==> config.mk <==
export PLATFORM = asap7
export DESIGN_NAME = rc_settle_monitor
export DESIGN_NICKNAME = d
export VERILOG_FILES = /design/src/rtl/rc_chk_pkg.sv /design/src/rtl/rc_settle_monitor.sv
export SDC_FILE = /design/constraint.sdc
export NUM_CORES = 1
export LEC_CHECK = 0
export BUFFER_PORTS_ARGS = -buffer_cell BUFx4_ASAP7_75t_R
export CORE_MARGIN = 1
export CORE_UTILIZATION = 40
export CORNER = TC
export DETAILED_ROUTE_END_ITERATION = 8
export GPL_TIMING_DRIVEN = 0
export PLACE_DENSITY = 0.69
export SLEW_MARGIN = 40
export SYNTH_ARGS = -nofsm -noshare
export SYNTH_HDL_FRONTEND = slang
export SYNTH_SLANG_ARGS = --single-unit
==> constraint.sdc <==
# times in ps, capacitances in fF
create_clock -name clk -period 880 [get_ports clk]
set_input_delay 176 -clock clk [delete_from_list [all_inputs] [get_ports clk]]
set_output_delay 176 -clock clk [all_outputs]
set_load 0.5 [all_outputs]
==> src/rtl/rc_chk_pkg.sv <==
// Shared constants and fixed-point helpers for the RC step checker.
// Real values are signed fixed point; helpers widen before any arithmetic.
package rc_chk_pkg;

   localparam int CNT_W = 16;
   localparam int FX_W  = 32;

   // Stimulus FSM encoding
   localparam logic [1:0] LOW  = 2'd0;
   localparam logic [1:0] HIGH = 2'd1;
   localparam logic [1:0] HALT = 2'd2;

   function automatic int to_fx(input real x, input int frac);
      return $rtoi(x * (2.0 ** frac) + ((x < 0.0) ? -0.5 : 0.5));
   endfunction

   // One extra bit on the difference keeps |a - b| from wrapping
   function automatic logic in_band(input logic signed [FX_W-1:0] a,
                                    input logic signed [FX_W-1:0] b,
                                    input logic signed [FX_W-1:0] tol);
      logic signed [FX_W:0] ea;
      logic signed [FX_W:0] eb;
      logic signed [FX_W:0] et;
      logic signed [FX_W:0] diff;
      ea = {a[FX_W-1], a};
      eb = {b[FX_W-1], b};
      et = {tol[FX_W-1], tol};
      diff = ea - eb;
      if (diff < 0) diff = -diff;
      return diff <= et;
   endfunction

endpackage

==> src/rtl/rc_settle_monitor.sv <==
// Per-phase settle tracking plus the always-on bound check. The *_hit outputs
// are the unregistered set conditions so the FSM can halt on the same edge.
module rc_settle_monitor
   import rc_chk_pkg::*;
#(
   parameter int REAL_W     = 18,
   parameter int TOL_I      = 205,
   parameter int VMIN_I     = -2048,
   parameter int VMAX_I     = 8192,
   parameter int SETTLE_MAX = 40
) (
   input  logic                     clk,
   input  logic                     rst,
   input  logic                     run,
   input  logic                     wrap,
   input  logic signed [REAL_W-1:0] v_out,
   input  logic signed [REAL_W-1:0] target,
   output logic                     settled,
   output logic [CNT_W-1:0]         settle_time,
   output logic                     err_bound,
   output logic                     err_settle,
   output logic                     bound_hit,
   output logic                     settle_hit
);

   localparam logic signed [REAL_W-1:0] VMIN_FX = VMIN_I[REAL_W-1:0];
   localparam logic signed [REAL_W-1:0] VMAX_FX = VMAX_I[REAL_W-1:0];
   localparam logic [CNT_W-1:0]         SMAX    = SETTLE_MAX[CNT_W-1:0];

   logic [CNT_W-1:0]         settle_cnt;
   logic signed [FX_W-1:0]   vo_w;
   logic signed [FX_W-1:0]   tg_w;
   logic                     band;

   always_comb begin
      vo_w       = {{(FX_W-REAL_W){v_out[REAL_W-1]}}, v_out};
      tg_w       = {{(FX_W-REAL_W){target[REAL_W-1]}}, target};
      band       = in_band(vo_w, tg_w, TOL_I);
      bound_hit  = (v_out >= VMAX_FX) || (v_out <= VMIN_FX);
      settle_hit = run && !settled && !band && (settle_cnt == SMAX);
   end

   // A wrap restarts the phase even if the band is entered on that same edge
   always_ff @(posedge clk) begin
      if (rst) begin
         settled     <= 1'b0;
         settle_time <= '0;
         settle_cnt  <= '0;
         err_bound   <= 1'b0;
         err_settle  <= 1'b0;
      end else begin
         err_bound  <= err_bound | bound_hit;
         err_settle <= err_settle | settle_hit;
         if (wrap) begin
            settled    <= 1'b0;
            settle_cnt <= '0;
         end else if (run && !settled) begin
            if (band) begin
               settled     <= 1'b1;
               settle_time <= settle_cnt;
            end else if (settle_cnt != '1) begin
               settle_cnt <= settle_cnt + CNT_W'(1);
            end
         end
      end
   end

endmodule

==> flow_metrics.env, run 1 <==
export IMPL_grt_usage=0.0674
export IMPL_cp_max_fo=6
export IMPL_die_area_um2=174
export IMPL_grt_max_degree=11
export IMPL_final_cell_count_no_fill=582
export IMPL_critPathMaxStageDelay_ps=37
export IMPL_initial_core_util=0.406
export IMPL_tightest_slew_ps=79.0
export IMPL_area_delta_synth_final_pct=20.6
export IMPL_synth_largest_area_cell="DFFHQNx1"
export IMPL_preCtsSetupSlack_ps=-60.3
export IMPL_hold_violations=0
export IMPL_post_synth_cell_area_avg_um2=0.118
export IMPL_synth_distinct_cells=41
export IMPL_path_clk_slew_ps=21
export IMPL_syn_area_um2=50.2
export IMPL_synth_most_common_cell="INVx1"
export IMPL_async_reset_ff_frac=0
export IMPL_ant_nets=0
export IMPL_worst_slack_ps=16.3
export IMPL_grt_pass1_wl_um=1630
export IMPL_final_core_util=0.489
export IMPL_fmax_mhz=1160
export IMPL_fillCellCount=649
export IMPL_rows=41
export IMPL_cts_hold_buf=0
export IMPL_synth_top_area_share=0.203
export IMPL_layout_nets=542
export IMPL_die_width_um=13.2
export IMPL_dpl_cell_count=564
export IMPL_cp_required_ps=704
export IMPL_ff2ff_path_depth=13
export IMPL_finalSetupViolCount=0
export IMPL_clk_root_buffer_cell="BUFx4"
export IMPL_cts_tree="done"
export IMPL_crit_type="in -> out"
export IMPL_drcViolationCount=0
export IMPL_whs_path_depth=2
export IMPL_ys_seq_area_frac=0.203
export IMPL_core_area_um2=124
export IMPL_layout_drive_gt1_share=0.452
export IMPL_wl_um=960
export IMPL_htreeDepth=2
export IMPL_ir_worst_vdd_uv=1580
export IMPL_crit_path_start_kind="input port"
export IMPL_gp_congestion=0.507
export IMPL_portBuffers=57
export IMPL_fin_crit_ps=864
export IMPL_cts_buffer_depth=2
export IMPL_grt_pass1_vias=3791
export IMPL_ys_seq_elements=35
export IMPL_hold_ws_ps=68.1
export IMPL_rr_startpoint="settle_cnt[2]"
export IMPL_slowest_stage="FAx1"
export IMPL_dp_hpwl_um=810
export IMPL_clk_latency_ps=54
export IMPL_vias=3958
export IMPL_drt_vias_per_instance=6.80
export IMPL_final_setup_tns_ps=0
export IMPL_first_pass_iters=3
export IMPL_skew_ps=2.91
export IMPL_p_leak_nw=55.3
export IMPL_syn_num_nets=467
export IMPL_antenna_cells=0
export IMPL_hp_class="reg -> reg"
export IMPL_synthCells=425
export IMPL_avgRoutedWirePerCell_um=1.65
export IMPL_crit_top_cell="AO21x1"
export IMPL_clock_sinks=35
export IMPL_critical_path_arrival_ps=688
export IMPL_io_pin_count=61
export IMPL_ys_flop_type="DFFHQNx1"
export IMPL_relSlewSlack=0.753
export IMPL_min_to="err_bound"
export IMPL_overflow=0
export IMPL_final_max_slew_viol_count=0
export IMPL_pwr_density_cell_nw_per_um2=2290
export IMPL_netlist_top_cells_area="DFFHQNx1, OA211x2, XNOR2x2, AO21x1, INVx1"
export IMPL_synth_warnings=1
export IMPL_r2r_end="settle_cnt[4]"
export IMPL_synth_commonest_cells="INVx1, OA211x2, AO21x1, DFFHQNx1, XNOR2x2"
export IMPL_status="completed"
export IMPL_cts_made_buffers=5
export IMPL_path_cells="BUFx4 -> XNOR2x2 -> AND2x4 -> AND3x4 -> NOR2x2 -> AO21x1 -> AO21x1 -> AND2x2 -> MAJx2 -> MAJx2 -> FAx1 -> BUFx3 -> BUFx3 -> NOR2x1 -> OA21x2 -> AO21x1 -> AO32x1 -> AOI221x1 -> NAND2x1 -> AND4x1 -> BUFx4"
export IMPL_hold_start="err_bound"
export IMPL_r2r_slack_ps=356
export IMPL_timing_max_cap_violations=0
export IMPL_drtIter0Drc=79
export IMPL_finalCritPeriodShare=0.981
export IMPL_dieHeight_um=13.2
export IMPL_endpoint_kind="primary output"
==> logic make-up (layout without fill, tap and decap cells) <==
family,count (synthesis),count (layout),share of synthesized area
AND/OR/NAND/NOR,129,129,0.247
AO/OA/AOI/OAI,141,141,0.339
buffers and inverters,78,153,0.0790
adder cells (fa/ha/maj),11,11,0.0316
XOR/XNOR,31,31,0.0999
flip-flops,35,35,0.203
==> sequential cells by signal, indices dropped and copies added (netlist names) <==
signal,cells
err_bound,1
err_settle,1
settle_cnt,16
settle_time,16
settled,1
==> critical path, delay by kind of cell <==
family          cells  cell delay [ps]
compound gates      6              147
xor+xnor            1               33
fa+ha+maj           3               94
buf+inv             4              106
simple gates        7              128
==> area by class of cell <==
type                    count  area [um^2]  area share
multi-input cells         312         36.3       0.600
flip-flops and latches     35         10.2       0.169
repair buffers             68         6.78       0.112
inverters                  67         2.95      0.0487
well taps                  82         2.39      0.0395
plain buffers              11         1.05      0.0173
clock buffers               7        0.831      0.0137
==> per-stage QoR <==
step                area [um^2]   power, W
floorplan                  50.2  0.0000946
global placement           58.4   0.000105
detailed placement         58.4   0.000106
CTS                        60.1   0.000138
global route               60.5   0.000143
finish                     60.5   0.000139
==> worst max-delay path by stage <==
stage	cells after the start	slack (ps)	from	endpoint
floorplan	18	51	target[7]	settle_hit
global placement	20	-54	v_out[7]	settle_hit
CTS	20	0.7	target[2]	settle_hit
finish	21	16	v_out[7]	settle_hit
detailed placement	20	-60	v_out[7]	settle_hit
global route	21	-0.03	v_out[3]	settle_hit
==> routing by layer <==
| metal | vias up | GRT usage | wire [um] |
|---|---|---|---|
| M4 | 26 | 0.0174 | 55 |
| M5 | 0 | 0.0157 | 28 |
| M2 | 2117 | 0.145 | 385 |
| M1 | 1672 | - | - |
| M3 | 143 | 0.147 | 491 |
| M7 | - | 0 | 0 |
| M6 | 0 | 0 | 0 |
==> timing repair <==
action,CTS,global route
gates cloned,0,0
endpoints found under the setup margin,1,1
setup buffers,8,3
gates resized for setup,4,3
pin swaps,7,5
==> power by group <==
part           switching (W)  leakage, nW   total, W  internal (W)
registers        0.000000227         7.67  0.0000474     0.0000472
logic              0.0000285         46.6  0.0000588     0.0000302
clock network      0.0000154         1.04  0.0000325     0.0000171
==> placed cells by master (no fill, tap or decap), drive strengths merged, types with 5 or more instances in the layout <==
master / count
AND2: 19
AND3: 9
AND4: 12
AND5: 5
AO21: 36
AOI21: 7
AOI211: 5
BUF: 86
DFFHQN: 35
INV: 67
MAJ: 9
NAND2: 22
NOR2: 16
OA21: 18
OA211: 37
OA31: 5
OAI21: 16
OR2: 12
OR3: 12
OR4: 8
OR5: 10
XNOR2: 25
XOR2: 6
No activity file was read; power rests on OpenSTA's default activity.
==> inputs of run 2 (changes only) <==
--- a/config.mk
+++ b/config.mk
@@ -6,12 +6,15 @@
 export NUM_CORES = 1
 export LEC_CHECK = 0
 export BUFFER_PORTS_ARGS = -buffer_cell BUFx4_ASAP7_75t_R
+export CELL_PAD_IN_SITES_DETAIL_PLACEMENT = 1
+export CELL_PAD_IN_SITES_GLOBAL_PLACEMENT = 1
 export CORE_MARGIN = 1
 export CORE_UTILIZATION = 40
 export CORNER = TC
+export CTS_BUF_LIST = BUFx16f_ASAP7_75t_R
 export DETAILED_ROUTE_END_ITERATION = 8
 export GPL_TIMING_DRIVEN = 0
-export PLACE_DENSITY = 0.69
+export PLACE_DENSITY = 0.83
 export SLEW_MARGIN = 40
 export SYNTH_ARGS = -nofsm -noshare
 export SYNTH_HDL_FRONTEND = slang
==> run 2 against run 1 <==
Effect of this change: count of clock-buffer cells in the layout decreased by 2; sequential power increased by 2%; sequential share of layout area decreased by 0.45 points; wire length increased by 13%; combinational power increased by 3.4%; utilization increased by 1.3 points; register-to-register slack about the same; largest cell class unchanged; highest routed layer unchanged.
==> flow_metrics.env, run 2 (synthesis gave the netlist of run 1 again) <==
export IMPL_endpoint_kind="primary output"
export IMPL_cts_hold_buf=0
export IMPL_final_common_cell="INVx1"
export IMPL_dp_hpwl_um=877
export IMPL_crit_path_start_kind="input port"
export IMPL_vias=4084
export IMPL_rsz0062_at_grt="no"
export IMPL_final_max_slew_viol_count=0
export IMPL_io_pin_count=61
export IMPL_gp_congestion=0.496
export IMPL_pwr_density_cell_nw_per_um2=2730
export IMPL_antenna_cells=0
export IMPL_critical_path_arrival_ps=684
export IMPL_grt_usage=0.0760
export IMPL_tightest_slew_ps=77.4
export IMPL_final_setup_tns_ps=0
export IMPL_finalSetupViolCount=0
export IMPL_wl_um=1080
export IMPL_clk_root_buffer_cell="BUFx16f"
export IMPL_relSlewSlack=0.758
export IMPL_p_leak_nw=58.0
export IMPL_clk_latency_ps=40
export IMPL_hp_class="reg -> reg"
export IMPL_clock_sinks=35
export IMPL_worst_slack_ps=20.0
export IMPL_dieHeight_um=13.2
export IMPL_drtIter0Drc=85
export IMPL_layout_drive_gt1_share=0.463
export IMPL_die_area_um2=174
export IMPL_cp_required_ps=704
export IMPL_ir_worst_vdd_uv=3350
export IMPL_place_area_um2=58.4
export IMPL_reg_largest_list="settle_cnt (16), settle_time (16)"
export IMPL_layout_common_cells="INVx1, BUFx4, OA211x2, AO21x1, DFFHQNx1"
export IMPL_finalCritPeriodShare=0.977
export IMPL_drcViolationCount=0
export IMPL_preCtsSetupSlack_ps=-59.8
export IMPL_cp_max_fo=6
export IMPL_cts_made_buffers=5
export IMPL_rows=41
export IMPL_htreeDepth=2
export IMPL_fin_crit_ps=860
export IMPL_initial_core_util=0.406
export IMPL_overflow=0
export IMPL_core_area_um2=124
export IMPL_timing_max_cap_violations=0
export IMPL_ant_nets=0
export IMPL_status="completed"
export IMPL_cts_tree="done"
export IMPL_avgRoutedWirePerCell_um=1.83
export IMPL_fin_area_um2=62.2
export IMPL_layout_nets=549
export IMPL_skew_ps=2.01
export IMPL_hold_violations=0
export IMPL_fmax_mhz=1160
export IMPL_fillCellCount=869
export IMPL_grt_pass1_vias=4030
export IMPL_crit_type="in -> out"
export IMPL_path_clk_slew_ps=10
export IMPL_grt_max_degree=12
export IMPL_cts_buffer_depth=2
export IMPL_die_width_um=13.2
export IMPL_area_delta_synth_final_pct=23.9
export IMPL_drt_vias_per_instance=6.92
export IMPL_grt_pass1_wl_um=1810
export IMPL_portBuffers=57
export IMPL_first_pass_iters=3
-- run 2: changes by cell type in the layout (fill, tap and decap cells not counted), sizes merged --
cell,before,now
INV,67,70
BUF,86,91
-- run 2: path summary, 6_finish.rpt --
kind,startpoint,end,slack [ps],depth (start not counted)
setup reg to reg,settle_cnt[3],settle_cnt[4],356,13
setup / recovery,v_out[7],settle_hit,20,20
hold / removal,err_settle,err_settle,70,2
hold reg to reg,err_settle,err_settle,70,2
-- run 2: layer usage --
metal | vias to the layer above | share of wire | global-route usage | wire [um]
M1 | 1687 | - | - | -
M2 | 2246 | 0.38 | 0.156 | 416
M3 | 120 | 0.54 | 0.174 | 589
M4 | 31 | 0.049 | 0.0203 | 53
M5 | 0 | 0.021 | 0.0145 | 23
M6 | 0 | 0 | 0 | 0
M7 | - | 0 | 0 | 0
-- run 2: worst max-delay path, cell delays in order --
cell	delay, ps
BUFx4	27
XNOR2x2	34
AND2x4	21
AND3x4	31
NOR2x2	12
AO21x1	26
AO21x1	22
AND2x2	20
MAJx2	27
MAJx2	29
FAx1	40
BUFx3	34
NOR2x1	13
XNOR2x2	29
AO21x1	18
AO32x1	26
AOI221x1	19
NAND2x1	18
AND4x1	39
BUFx4f	20
-- run 2: layout make-up --
class                   instances  area (um^2)  area share
clock buffers                   5         1.60      0.0258
well taps                      82         2.39      0.0384
flip-flops and latches         35         10.2       0.164
plain buffers                  11         1.05      0.0169
repair buffers                 75         7.46       0.120
multi-input cells             312         36.3       0.584
clock inverters                 3        0.190     0.00305
inverters                      67         2.96      0.0476
-- run 2: what timing repair did --
item | 4_1_cts | 5_1_grt
pin swaps | 7 | 12
setup buffers | 10 | 8
endpoints found under the setup margin | 1 | 1
resized for setup | 4 | 5
-- run 2: per-stage QoR --
stage / utilization / instances / hold WS, ps / power (W)
2_1_floorplan: - / 425 / 66.7 / 0.0000946
3_3_place_gp: 0.472 / 564 / 68.0 / 0.000105
3_5_place_dp: 0.472 / 564 / 68.7 / 0.000106
4_1_cts: 0.496 / 582 / 69.5 / 0.000169
5_1_grt: 0.503 / 590 / 71.2 / 0.000174
6_report: 0.503 / 590 / 69.5 / 0.000170
-- run 2: power breakdown --
group	internal (W)	switching [W]	total, W
logic	0.0000314	0.0000294	0.0000608
registers	0.0000481	0.000000225	0.0000483
clock network	0.0000402	0.0000202	0.0000604
total	0.000120	0.0000498	0.000170
